==> src/rtl/imm_pkg.sv <==
`default_nettype none
// ============================================================================
//  Module      : imm_pkg
//  Description : Shared definitions for the immediate encoder and the
//                immediate-extension stage: extension-mode codes, encoder
//                state encoding and a reference expansion helper.
//  Revision    : 1.0 - initial release
// ============================================================================
package imm_pkg;

    // Extension modes carried alongside every 16-bit immediate.
    localparam logic [1:0] IMM_SEXT = 2'b00;   // sign-extend imm16
    localparam logic [1:0] IMM_ZEXT = 2'b01;   // zero-extend imm16
    localparam logic [1:0] IMM_LUI  = 2'b10;   // imm16 into the upper half

    // Encoder sequencing states.
    typedef enum logic [1:0] {
        IDLE   = 2'd0,   // waiting for a constant
        SINGLE = 2'd1,   // one self-contained beat pending
        HI     = 2'd2,   // load-upper beat of a pair pending
        LO     = 2'd3    // OR-in lower beat of a pair pending
    } enc_state_e;

    // Expansion of one beat as the extension stage performs it. Mode 2'b11
    // is unused and expands to zero.
    function automatic logic [31:0] imm_expand(input logic [15:0] imm,
                                               input logic [1:0]  mode);
        logic [31:0] result;
        result = 32'd0;
        case (mode)
            IMM_SEXT: result = {{16{imm[15]}}, imm};
            IMM_ZEXT: result = {16'd0, imm};
            IMM_LUI:  result = {imm, 16'd0};
            default:  result = 32'd0;
        endcase
        return result;
    endfunction

endpackage
`default_nettype wire

==> src/rtl/imm_classify.sv <==
`default_nettype none
// ============================================================================
//  Module      : imm_classify
//  Description : Combinational classifier deciding whether a 32-bit constant
//                fits a single extension beat, and with which mode/immediate.
//                Sign-extension wins over zero-extension, which wins over
//                load-upper, so zero encodes as a sign-extended 0x0000.
//  Revision    : 1.0 - initial release
// ============================================================================
module imm_classify
    import imm_pkg::*;
(
    input  logic [31:0] value_i,
    output logic        is_single_o,
    output logic [1:0]  single_mode_o,
    output logic [15:0] single_imm_o
);

    logic w_fits_sext;
    logic w_fits_zext;
    logic w_fits_lui;

    // Bits 31..15 identical means the low half sign-extends to the value.
    assign w_fits_sext = (&value_i[31:15]) | ~(|value_i[31:15]);
    assign w_fits_zext = ~(|value_i[31:16]);
    assign w_fits_lui  = ~(|value_i[15:0]);

    // Priority selection of the single-beat encoding.
    always_comb begin
        is_single_o   = 1'b1;
        single_mode_o = IMM_SEXT;
        single_imm_o  = value_i[15:0];
        if (w_fits_sext) begin
            single_mode_o = IMM_SEXT;
            single_imm_o  = value_i[15:0];
        end else if (w_fits_zext) begin
            single_mode_o = IMM_ZEXT;
            single_imm_o  = value_i[15:0];
        end else if (w_fits_lui) begin
            single_mode_o = IMM_LUI;
            single_imm_o  = value_i[31:16];
        end else begin
            is_single_o   = 1'b0;
        end
    end

endmodule
`default_nettype wire

==> src/rtl/imm_encoder.sv <==
`default_nettype none
// ============================================================================
//  Module      : imm_encoder
//  Description : Compresses a 32-bit constant into one or two (imm16, mode)
//                beats that the immediate-extension stage expands back to the
//                original value. A two-beat sequence is a load-upper beat
//                followed by a zero-extended lower half OR-ed into it.
//                Valid/ready handshake on both sides; all beat fields are
//                registered and held stable while stalled.
//  Options     : IMM_ENC_STATS_EN - adds saturating beat counters
//                stat_single / stat_double of width STAT_W.
//  Revision    : 1.0 - initial release
// ============================================================================
module imm_encoder
    import imm_pkg::*;
#(
    parameter int unsigned STAT_W = 16
) (
    input  logic        clk,
    input  logic        rst,
    input  logic        in_valid,
    output logic        in_ready,
    input  logic [31:0] in_value,
    output logic        out_valid,
    input  logic        out_ready,
    output logic [15:0] out_imm16,
    output logic [1:0]  out_mode,
    output logic        out_combine,
    output logic        out_last
`ifdef IMM_ENC_STATS_EN
    ,
    output logic [STAT_W-1:0] stat_single,
    output logic [STAT_W-1:0] stat_double
`endif
);

    // Counter width must be meaningful even when the counters are built out.
    if (STAT_W < 1) begin : g_bad_stat_w
        $error("imm_encoder: STAT_W must be at least 1");
    end

    enc_state_e  state_q;
    logic        out_valid_q;
    logic [15:0] out_imm16_q;
    logic [1:0]  out_mode_q;
    logic        out_combine_q;
    logic        out_last_q;
    // Only the lower half of the accepted constant is needed after accept:
    // the upper half is already loaded into the first beat.
    logic [15:0] lo_half_q;

    logic        w_accept;
    logic        w_beat_done;
    logic        w_is_single;
    logic [1:0]  w_single_mode;
    logic [15:0] w_single_imm;

    imm_classify u_classify (
        .value_i       (in_value),
        .is_single_o   (w_is_single),
        .single_mode_o (w_single_mode),
        .single_imm_o  (w_single_imm)
    );

    // Accept only in IDLE and never while reset is asserted.
    assign in_ready    = (state_q == IDLE) && !rst;
    assign w_accept    = in_valid && in_ready;
    assign w_beat_done = out_valid_q && out_ready;

    assign out_valid   = out_valid_q;
    assign out_imm16   = out_imm16_q;
    assign out_mode    = out_mode_q;
    assign out_combine = out_combine_q;
    assign out_last    = out_last_q;

    // Sequencer: accept/classify, present beats, advance on handshake.
    always_ff @(posedge clk) begin
        if (rst) begin
            state_q       <= IDLE;
            out_valid_q   <= 1'b0;
            out_imm16_q   <= 16'd0;
            out_mode_q    <= IMM_SEXT;
            out_combine_q <= 1'b0;
            out_last_q    <= 1'b0;
            lo_half_q     <= 16'd0;
        end else begin
            case (state_q)
                IDLE: begin
                    if (w_accept) begin
                        lo_half_q     <= in_value[15:0];
                        out_valid_q   <= 1'b1;
                        out_combine_q <= 1'b0;
                        if (w_is_single) begin
                            state_q     <= SINGLE;
                            out_imm16_q <= w_single_imm;
                            out_mode_q  <= w_single_mode;
                            out_last_q  <= 1'b1;
                        end else begin
                            state_q     <= HI;
                            out_imm16_q <= in_value[31:16];
                            out_mode_q  <= IMM_LUI;
                            out_last_q  <= 1'b0;
                        end
                    end
                end
                SINGLE: begin
                    if (w_beat_done) begin
                        state_q     <= IDLE;
                        out_valid_q <= 1'b0;
                    end
                end
                HI: begin
                    // Lower half follows directly; out_valid stays high.
                    if (w_beat_done) begin
                        state_q       <= LO;
                        out_imm16_q   <= lo_half_q;
                        out_mode_q    <= IMM_ZEXT;
                        out_combine_q <= 1'b1;
                        out_last_q    <= 1'b1;
                    end
                end
                LO: begin
                    if (w_beat_done) begin
                        state_q     <= IDLE;
                        out_valid_q <= 1'b0;
                    end
                end
                default: begin
                    state_q     <= IDLE;
                    out_valid_q <= 1'b0;
                end
            endcase
        end
    end

`ifdef IMM_ENC_STATS_EN
    logic [STAT_W-1:0] stat_single_q;
    logic [STAT_W-1:0] stat_double_q;

    // Saturating counts of completed single-beat and two-beat constants.
    always_ff @(posedge clk) begin
        if (rst) begin
            stat_single_q <= '0;
            stat_double_q <= '0;
        end else if (w_beat_done) begin
            if ((state_q == SINGLE) && !(&stat_single_q)) begin
                stat_single_q <= stat_single_q + 1'b1;
            end
            if ((state_q == LO) && !(&stat_double_q)) begin
                stat_double_q <= stat_double_q + 1'b1;
            end
        end
    end

    assign stat_single = stat_single_q;
    assign stat_double = stat_double_q;
`endif

endmodule
`default_nettype wire

==> config.mk <==
export PLATFORM = ihp-sg13g2
export DESIGN_NAME = imm_encoder
export DESIGN_NICKNAME = d
export VERILOG_FILES = /design/src/rtl/imm_pkg.sv /design/src/rtl/imm_classify.sv /design/src/rtl/imm_encoder.sv
export SDC_FILE = /design/constraint.sdc
export NUM_CORES = 1
export LEC_CHECK = 0
export BUFFER_PORTS_ARGS = -buffer_cell sg13g2_buf_2
export CORE_MARGIN = 25
export CORE_UTILIZATION = 50
export CTS_BUF_LIST = sg13g2_buf_2 sg13g2_buf_4 sg13g2_buf_8
export DETAILED_ROUTE_END_ITERATION = 6
export GPL_TIMING_DRIVEN = 0
export PLACE_DENSITY = 0.75
export SETUP_SLACK_MARGIN = 0.05
export SLEW_MARGIN = 20
export SYNTH_ARGS = -nofsm -noshare
export SYNTH_HDL_FRONTEND = slang
export SYNTH_HIERARCHICAL = 1
export SYNTH_SLANG_ARGS = --single-unit
==> constraint.sdc <==
create_clock -name clk -period 2.1 [get_ports clk]
set_input_delay 0.63 -clock clk [delete_from_list [all_inputs] [get_ports clk]]
set_output_delay 0.63 -clock clk [all_outputs]
set_load 0.02 [all_outputs]
## Yosys cells after proc, flatten, opt, wreduce, memory -nomap -nowiden

Cells that the tools add are included.
Widths: inputs -> output; s select.

| storage, ports and cells | value |
|---|---|
| logic and storage cells | 62 |
| output and inout bits | 22 |
| bits of input ports | 36 |
| flip-flop bits (word level) | 39 |

| cells by class | value |
|---|---|
| reduce and logical (&&, ||, !) cells | 16 |
| bitwise logic cells | 2 |
| eq/ne operators | 6 |
| muxes and demuxes | 31 |

Operator list:

| kind | number |
|---|---|
| $mux 16 | 6 |
| $pmux 16 s2 | 1 |
| $reduce_or 16->1 | 2 |
| $mux 2 | 10 |
| $reduce_and 17->1 | 1 |
| $reduce_or 17->1 | 1 |
| $mux 1 | 9 |
| $reduce_and 3->1 | 3 |
| $pmux 1 s2 | 3 |
| $pmux 2 s3 | 1 |
| $eq 2x2->1 const B | 2 |
| $ne 2x2->1 const B | 2 |
| $pmux 2 s2 | 1 |
| $reduce_bool 2->1 | 2 |
| $logic_and 1x1->1 | 3 |
| $eq 2x1->1 const B | 1 |
| $logic_not 2->1 | 1 |
| $ne 2x1->1 const B | 1 |
| $reduce_and 2->1 | 1 |
| $reduce_or 2->1 | 1 |
| $logic_not 1->1 | 1 |
| $not 1->1 | 1 |
| $or 1x1->1 | 1 |

## Depth between registers and ports, before layout

Gate-level depths: netlist (run 1).

| depth | value |
|---|---|
| depth in word-level cells | 7 |
| gate-level depth with buffers | 11 |
| gate-level depth less buffers | 8 |

## By module

Netlist (run 1), hierarchy kept.

Modules (own cells, without submodules):

| module | seq. area each (um^2) | cells each | area each (um^2) | instances |
|---|---|---|---|---|
| imm_encoder | 1910.6 | 224 | 3793.9 | 1 |
| imm_classify | 0.0 | 39 | 482.6 | 1 |

## Least setup slack after synthesis (run 1)

No wires, ideal clock.

| timing path | value |
|---|---|
| kind | input-to-reg |
| start | input in_value[10] |
| end | register out_imm16_q[10] (netlist: out_imm16[10]) |
| path buffers | 2 |
| required time | 1981 ps |
| data arrival time | 1659 ps |
| path slack | 322 ps |
| cell stages on the path | 10 |
| cells stage by stage | nor4_1 -> and4_1 -> buf_8 -> inv_1 -> nand3_1 -> buf_2 -> mux2_1 -> mux2_1 -> nor2b_1 -> a21o_1 |

| on the way | value |
|---|---|
| longest elaborated chain between the ends | 7 |
| elaborated cells on any way between the ends | 10 |
| classes of those cells | mux (9); reduce/logical (1) |

RTL lines:

| item | line | source |
|---|---|---|
| start: declaration | imm_encoder.sv:23 | `input logic [31:0] in_value,` |
| $reduce_or 16->1 | imm_classify.sv:26 | `assign w_fits_lui = ~(\|value_i[15:0]);` |
| $mux 1 | imm_classify.sv:39 | `end else if (w_fits_lui) begin` |
| $mux 1 | imm_classify.sv:36 | `end else if (w_fits_zext) begin` |
| $mux 1 | imm_classify.sv:33 | `if (w_fits_sext) begin` |
| named net w_is_single | imm_encoder.sv:54 | `logic w_is_single;` |
| $mux 16 | imm_encoder.sv:93 | `if (w_is_single) begin` |
| $mux 16 | imm_encoder.sv:89 | `if (w_accept) begin` |
| $pmux 16 s2 | imm_encoder.sv:87 | `case (state_q)` |
| end signal: assignment | imm_encoder.sv:95 | `out_imm16_q <= w_single_imm;` |
| end signal: assignment | imm_encoder.sv:100 | `out_imm16_q <= in_value[31:16];` |
| end signal: assignment | imm_encoder.sv:116 | `out_imm16_q <= lo_half_q;` |
| end: declaration | imm_encoder.sv:44 | `logic [15:0] out_imm16_q;` |

The timed path passes the listed nets, and every way through them passes these cells. The select of a mux whose other input is x is not followed.
A chain may end at the register's enable or synchronous reset.

## Final worst setup path (run 1)

| timing path | value |
|---|---|
| start | input in_value[7] |
| end | register out_imm16_q[8] (netlist: out_imm16[8]) |

Same word-level chain as after synthesis.

==> metrics.cfg, run 1 <==
[synthesis]
ys_seq_elements = 39
synth_top_area_cell = dfrbpq_1
yosysWarnings = 4
netlist_instances = 263
avgSynthCellArea_sq_um = 16.3
synth_cell_types = 28
yosysSeqAreaShare_pct = 44.7
syn_area_sq_um = 4280
synth.area.top_cells = dfrbpq_1 45%, a21o_1 9.8%, nand2_1 6.1%
synth.top_cell.area_share_pct = 44.7

[global_route]
grt_first_pass_wirelength_um = 16200
grt_pass1_vias = 2315
grt_most_used_layer = Metal2
grt.metal4_usage_pct = 0.163
metal2_usage_pct = 20.1
grt.metal3_usage_pct = 10.9
antenna_found_initial = 0
grt_use_total_pct = 7.51
grt_max_degree = 9
grt-ovfl-total = 0

[finish]
fillCellCount = 440
final_common_cell = buf_2
final_cell_mix = 69 x buf_2, 39 x dfrbpq_1, 39 x tiehi, 36 x nand2_1, 33 x a21o_1
drive_above_1_share_pct = 25.6
instances_no_fill = 386
diodes = 0
final_area_sq_um = 5350
fin_nets = 423
finish.utilization_pct = 64.3
area_growth_pct = 25.0

[detailed_routing]
vias_per_cell = 5.93
ant_nets = 0
vias = 2288
wire_per_inst_um = 27.9
drt_iter0_drc = 205
routed-wl-metal4_um = 477
dr.pass1.iters = 4
dr_wl_metal3_um = 4530
drt-metal2-wl_um = 5750
route.detailed.drc = 0
wl_um = 10800

[timing]
hold_slack_ns = 0.303
max_freq_mhz = 500
rsz0062_at_grt = no
drv_fanout = 0
worstMarginPinSlew_ns = 0.247
fin_crit_sh_pct = 95.2
setup-violations-final = 0
fin_skew_ns = 0.00500
maxSlewViolCount = 0
layout_min_cycle_time_ns = 2.00
final_hold_viol_count = 0
setup_ws_ns = 0.101
fin_tns_setup_ns = 0
relSlewSlack_pct = 90.1

[power_and_ir_drop]
cellLeakagePower_nw = 214
p_total_mw = 1.68
irDropWorstVdd_v = 0.00307
power_density_nw_per_um2 = 315

[run]
maxCapViolCount = 0

[cts]
cts_setup_buffers = 0
path_clk_slew_ns = 0.04
cts_buffer_depth = 2
numCtsBuffers = 9
htreeDepth = 3
cts_tree = done
clk_latency_ns = 0.23
cts_sinks = 39
cts_root_buf = buf_4

[setup_path]
cp.arrival_ns = 2.12
cp-startpoint = in_value[7]
reg2reg_slack_ns = 0.75
crit_type = in -> reg
endpoint_kind = flip-flop
r2r.worst_path.cells = 7
cp-endpoint = out_imm16[8]$_SDFFE_PP0P_
cp_max_fo = 8
timing.rr.start = state_q[1]$_SDFFE_PP0P_
worst_ep_required_time_ns = 2.22
r2r_end = out_imm16[8]$_SDFFE_PP0P_
start_kind = input pin

[floorplan]
io_pins = 58
taps = 0
initial_core_util_pct = 51.4
coreArea_sq_um = 8320
design.die.area_sq_um = 20300
die_x_um = 142
placement_rows = 24
die_h_um = 142

[placed_design]
io_buffers = 56
place_area_sq_um = 5200
dp.cells = 376
dpl_worst_slack_ns = -0.235
gp_congestion = 0.520
place_hpwl_um = 8760

[outcome]
outcome = finished, final reports clean

[worst_hold_path]
hold_path_class = reg -> reg

-- critical path, cell delays in order --
cell      delay [ns]
buf_2           0.08
nor4_1          0.22
and4_1          0.23
buf_8           0.08
inv_1           0.03
nand3_1         0.04
buf_2           0.09
buf_2           0.12
buf_2           0.11
buf_2           0.13
nor2b_1         0.05
a221oi_1        0.14
nor3_2          0.07
a21o_1          0.11
-- power by group --
| part | switching [mW] | total, mW | internal, mW |
|---|---|---|---|
| clock network | 0.174 | 0.332 | 0.158 |
| registers | 0.0174 | 1.09 | 1.07 |
| logic | 0.151 | 0.263 | 0.112 |
-- repair_timing --
item | 4_1_cts | 5_1_grt
gates resized for setup | 4 | 2
hold buffers | 0 | 0
setup endpoints to repair | 13 | 12
-- kinds of logic (layout without fill, tap and decap cells) --
kind of cell | Yosys count | in the layout | synth area share [%]
flops | 39 | 39 | 44.7
mux | 2 | 2 | 0.849
other cells | 1 | 39 | 0.170
buf+inv | 25 | 110 | 8.02
compound gates | 75 | 75 | 20.6
simple gates | 121 | 121 | 25.7
-- per-layer routing --
metal	share of wire (%)	vias up
Metal5	0	-
Metal4	4.4	0
Metal3	42	71
Metal2	53	1042
Metal1	-	1175
-- sequential cells by signal, indices dropped and copies added (netlist names) --
name / count
out_mode: 2
out_imm16: 16
state_q: 2
out_valid: 1
lo_half_q: 16
out_last: 1
out_combine: 1
-- synth_stat cells --
master	count
a21o_1	33
a21oi_1	24
a221oi_1	15
and2_1	2
and4_1	1
buf_1	5
buf_16	2
buf_2	7
buf_4	4
buf_8	3
dfrbpq_1	39
inv_1	3
inv_2	1
mux2_1	2
nand2_1	36
nand2b_1	3
nand3_1	2
nand3b_1	1
nand4_1	5
nor2_1	21
nor2_2	2
nor2b_1	19
nor3_1	10
nor3_2	9
nor4_1	9
o21ai_1	3
or2_1	1
tiehi	1
-- final cells by class --
class                      count  area [sq um]  area share [%]
inverter                       4          23.6           0.441
clock buffer                   9           131            2.44
clock inverter                 1          5.44           0.102
multi-input combinational    198          2020            37.7
sequential                    39          1910            35.7
timing repair buffer          75           657            12.3
tie                           39           283            5.30
buffer                        21           319            5.97
-- worst min path at each step --
stage                                     from                          to  slack, ns  cells past startpoint
detailed placement   lo_half_q[4]$_SDFFE_PP0P_   lo_half_q[4]$_SDFFE_PP0P_       0.29                      2
finish               lo_half_q[2]$_SDFFE_PP0P_   lo_half_q[2]$_SDFFE_PP0P_       0.30                      2
floorplan           lo_half_q[10]$_SDFFE_PP0P_  lo_half_q[10]$_SDFFE_PP0P_       0.28                      2
CTS                  lo_half_q[4]$_SDFFE_PP0P_   lo_half_q[4]$_SDFFE_PP0P_       0.30                      2
global route        lo_half_q[12]$_SDFFE_PP0P_  lo_half_q[12]$_SDFFE_PP0P_       0.32                      2
global placement    lo_half_q[11]$_SDFFE_PP0P_  lo_half_q[11]$_SDFFE_PP0P_       0.29                      2
Note: power is estimated with default switching activity, not from simulation.
==> run 2, diff against run 1 <==
- CELL_PAD_IN_SITES_DETAIL_PLACEMENT: default -> 1
- CELL_PAD_IN_SITES_GLOBAL_PLACEMENT: default -> 1
- CORE_UTILIZATION: 50 -> 44
- PLACE_DENSITY: 0.75 -> default
- PLACE_DENSITY_LB_ADDON: default -> 0.1
==> run 2 against run 1 <==
Cell area is 0.41% higher. Utilization is 6.3 points lower. Setup slack worse by 0.0092 ns. Global-route usage hardly changed. Largest power group unchanged.
==> metrics.cfg, run 2 (synthesis results as in run 1) <==
[floorplan]
coreArea_sq_um = 9250
die_h_um = 149
taps = 0
initial_core_util_pct = 46.2
placement_rows = 25
die_x_um = 149
design.die.area_sq_um = 22100
io_pins = 58

[finish]
fillCellCount = 646
register_area_sq_um = 1910
area_growth_pct = 25.5
final_common_cell = buf_2
final_area_sq_um = 5370
drive_above_1_share_pct = 26.2
finish.utilization_pct = 58.0
final_cell_mix = 69 x buf_2, 39 x dfrbpq_1, 39 x tiehi, 36 x nand2_1, 33 x a21o_1
fin_nets = 423
multi_input_area_sq_um = 2040
diodes = 0

[setup_path]
cp-endpoint = out_imm16[6]$_SDFFE_PP0P_
r2r.worst_path.cells = 7
cp.arrival_ns = 2.12
reg2reg_slack_ns = 0.74
crit_cells = 13
r2r_end = out_imm16[6]$_SDFFE_PP0P_
cpLargestDelayFamily = buffers and inverters
cp_max_fo = 8
max_stage_delay_ns = 0.21
timing.rr.start = state_q[1]$_SDFFE_PP0P_
endpoint_kind = flip-flop
cp_common_cell = buf_2
path_cells = buf_2 -> nor4_2 -> and4_1 -> buf_8 -> inv_1 -> nand3_1 -> buf_2 -> buf_2 -> buf_1 -> buf_2 -> a221oi_1 -> nor3_2 -> a21o_1
crit_type = in -> reg
cp-startpoint = in_value[15]
worst_ep_required_time_ns = 2.21
crit_slowest_cell = and4_1
start_kind = input pin
crit_buf_inv = 7

[cts]
cts_setup_buffers = 0
hold_buffers = 0
clk_latency_ns = 0.23
cts_tree = done
path_clk_slew_ns = 0.04
cts_sinks = 39
cts_buffer_depth = 2
cts_root_buf = buf_4
htreeDepth = 3
numCtsBuffers = 9

[global_route]
grt-ovfl-total = 0
grt_pass1_vias = 2515
grt_first_pass_wirelength_um = 17700
antenna_found_initial = 0
grt_use_total_pct = 7.46
grt_max_degree = 9

[power_and_ir_drop]
power_density_nw_per_um2 = 314
cellLeakagePower_nw = 233
irDropWorstVdd_v = 0.00346

[detailed_routing]
vias = 2303
route.detailed.drc = 0
vias_per_cell = 5.97
dr.pass1.iters = 4
drt_iter0_drc = 130
ant_nets = 0
wl_um = 11800
wire_per_inst_um = 30.5

[worst_hold_path]
hold_path_class = reg -> reg

[timing]
setup-violations-final = 0
fin_crit_sh_pct = 95.6
drv_fanout = 0
fin_skew_ns = 0.00766
rsz0062_at_grt = no
max_freq_mhz = 498
setup_ws_ns = 0.0919
worstMarginPinSlew_ns = 0.253
maxSlewViolCount = 0
final_hold_viol_count = 0
layout_min_cycle_time_ns = 2.01
relSlewSlack_pct = 89.9

[placed_design]
place_area_sq_um = 5200
dpl_worst_slack_ns = -0.306
io_buffers = 56
gp_congestion = 0.518
place_hpwl_um = 9670

[run]
maxCapViolCount = 0

[outcome]
outcome = finished, final reports clean

==> run 2: cell types whose count changed in the layout (fill, tap and decap cells not counted) <==
| cell | delta |
|---|---|
| nor4_1 | -2 |
| nor4_2 | +2 |
==> run 2: worst min-delay path, cell delays in order (launching register included) <==
cell,delay (ns)
dfrbpq_1,0.18
nand2_1,0.04
a21oi_1,0.05
==> run 2: worst min path at each step <==
stage                     cells after the start  slack, ns                       start                         end
final                                         2       0.30   lo_half_q[2]$_SDFFE_PP0P_   lo_half_q[2]$_SDFFE_PP0P_
after floorplan                               2       0.28  lo_half_q[10]$_SDFFE_PP0P_  lo_half_q[10]$_SDFFE_PP0P_
after detailed placement                      2       0.29   lo_half_q[3]$_SDFFE_PP0P_   lo_half_q[3]$_SDFFE_PP0P_
after CTS                                     2       0.30   lo_half_q[2]$_SDFFE_PP0P_   lo_half_q[2]$_SDFFE_PP0P_
after global placement                        2       0.29   lo_half_q[6]$_SDFFE_PP0P_   lo_half_q[6]$_SDFFE_PP0P_
after global routing                          2       0.32   lo_half_q[2]$_SDFFE_PP0P_   lo_half_q[2]$_SDFFE_PP0P_
==> run 2: where the power goes <==
group / total (mW) / switching (mW) / internal, mW
combinational: 0.267 / 0.155 / 0.112
clock: 0.328 / 0.170 / 0.158
sequential: 1.09 / 0.0173 / 1.07
==> run 2: timing repair <==
action | CTS | global route
endpoints found under the hold margin | 0 | 0
resized for setup | 5 | 3
endpoints found under the setup margin | 18 | 14
cloned | 0 | 0
==> run 2: layout make-up <==
type / instances / share of cell area [%]
Clock buffer: 9 / 2.43
Sequential cell: 39 / 35.6
Timing Repair Buffer: 75 / 12.2
Multi-Input combinational cell: 198 / 38.0
Clock inverter: 1 / 0.101
Inverter: 4 / 0.439
Buffer: 21 / 5.95
Tie cell: 39 / 5.27
==> run 2: routing by layer <==
layer | part of all wire, % | global-route usage (%) | vias up | wire length, um
Metal4 | 5.1 | 0 | 3 | 598
Metal1 | - | - | 1172 | -
Metal5 | 0.26 | 0 | - | 30
Metal3 | 45 | 11.7 | 77 | 5310
Metal2 | 50 | 19.0 | 1051 | 5820
==> run 2: metrics by stage <==
stage               std cells  setup TNS, ns  hold WS [ns]  total power, mW
floorplan                 301              0         0.277             1.25
global placement          357         -0.304         0.287             1.35
detailed placement        376          -5.28         0.291             1.37
CTS                       386              0         0.303             1.70
global route              386              0         0.320             1.76
finish                    386              0         0.302             1.68
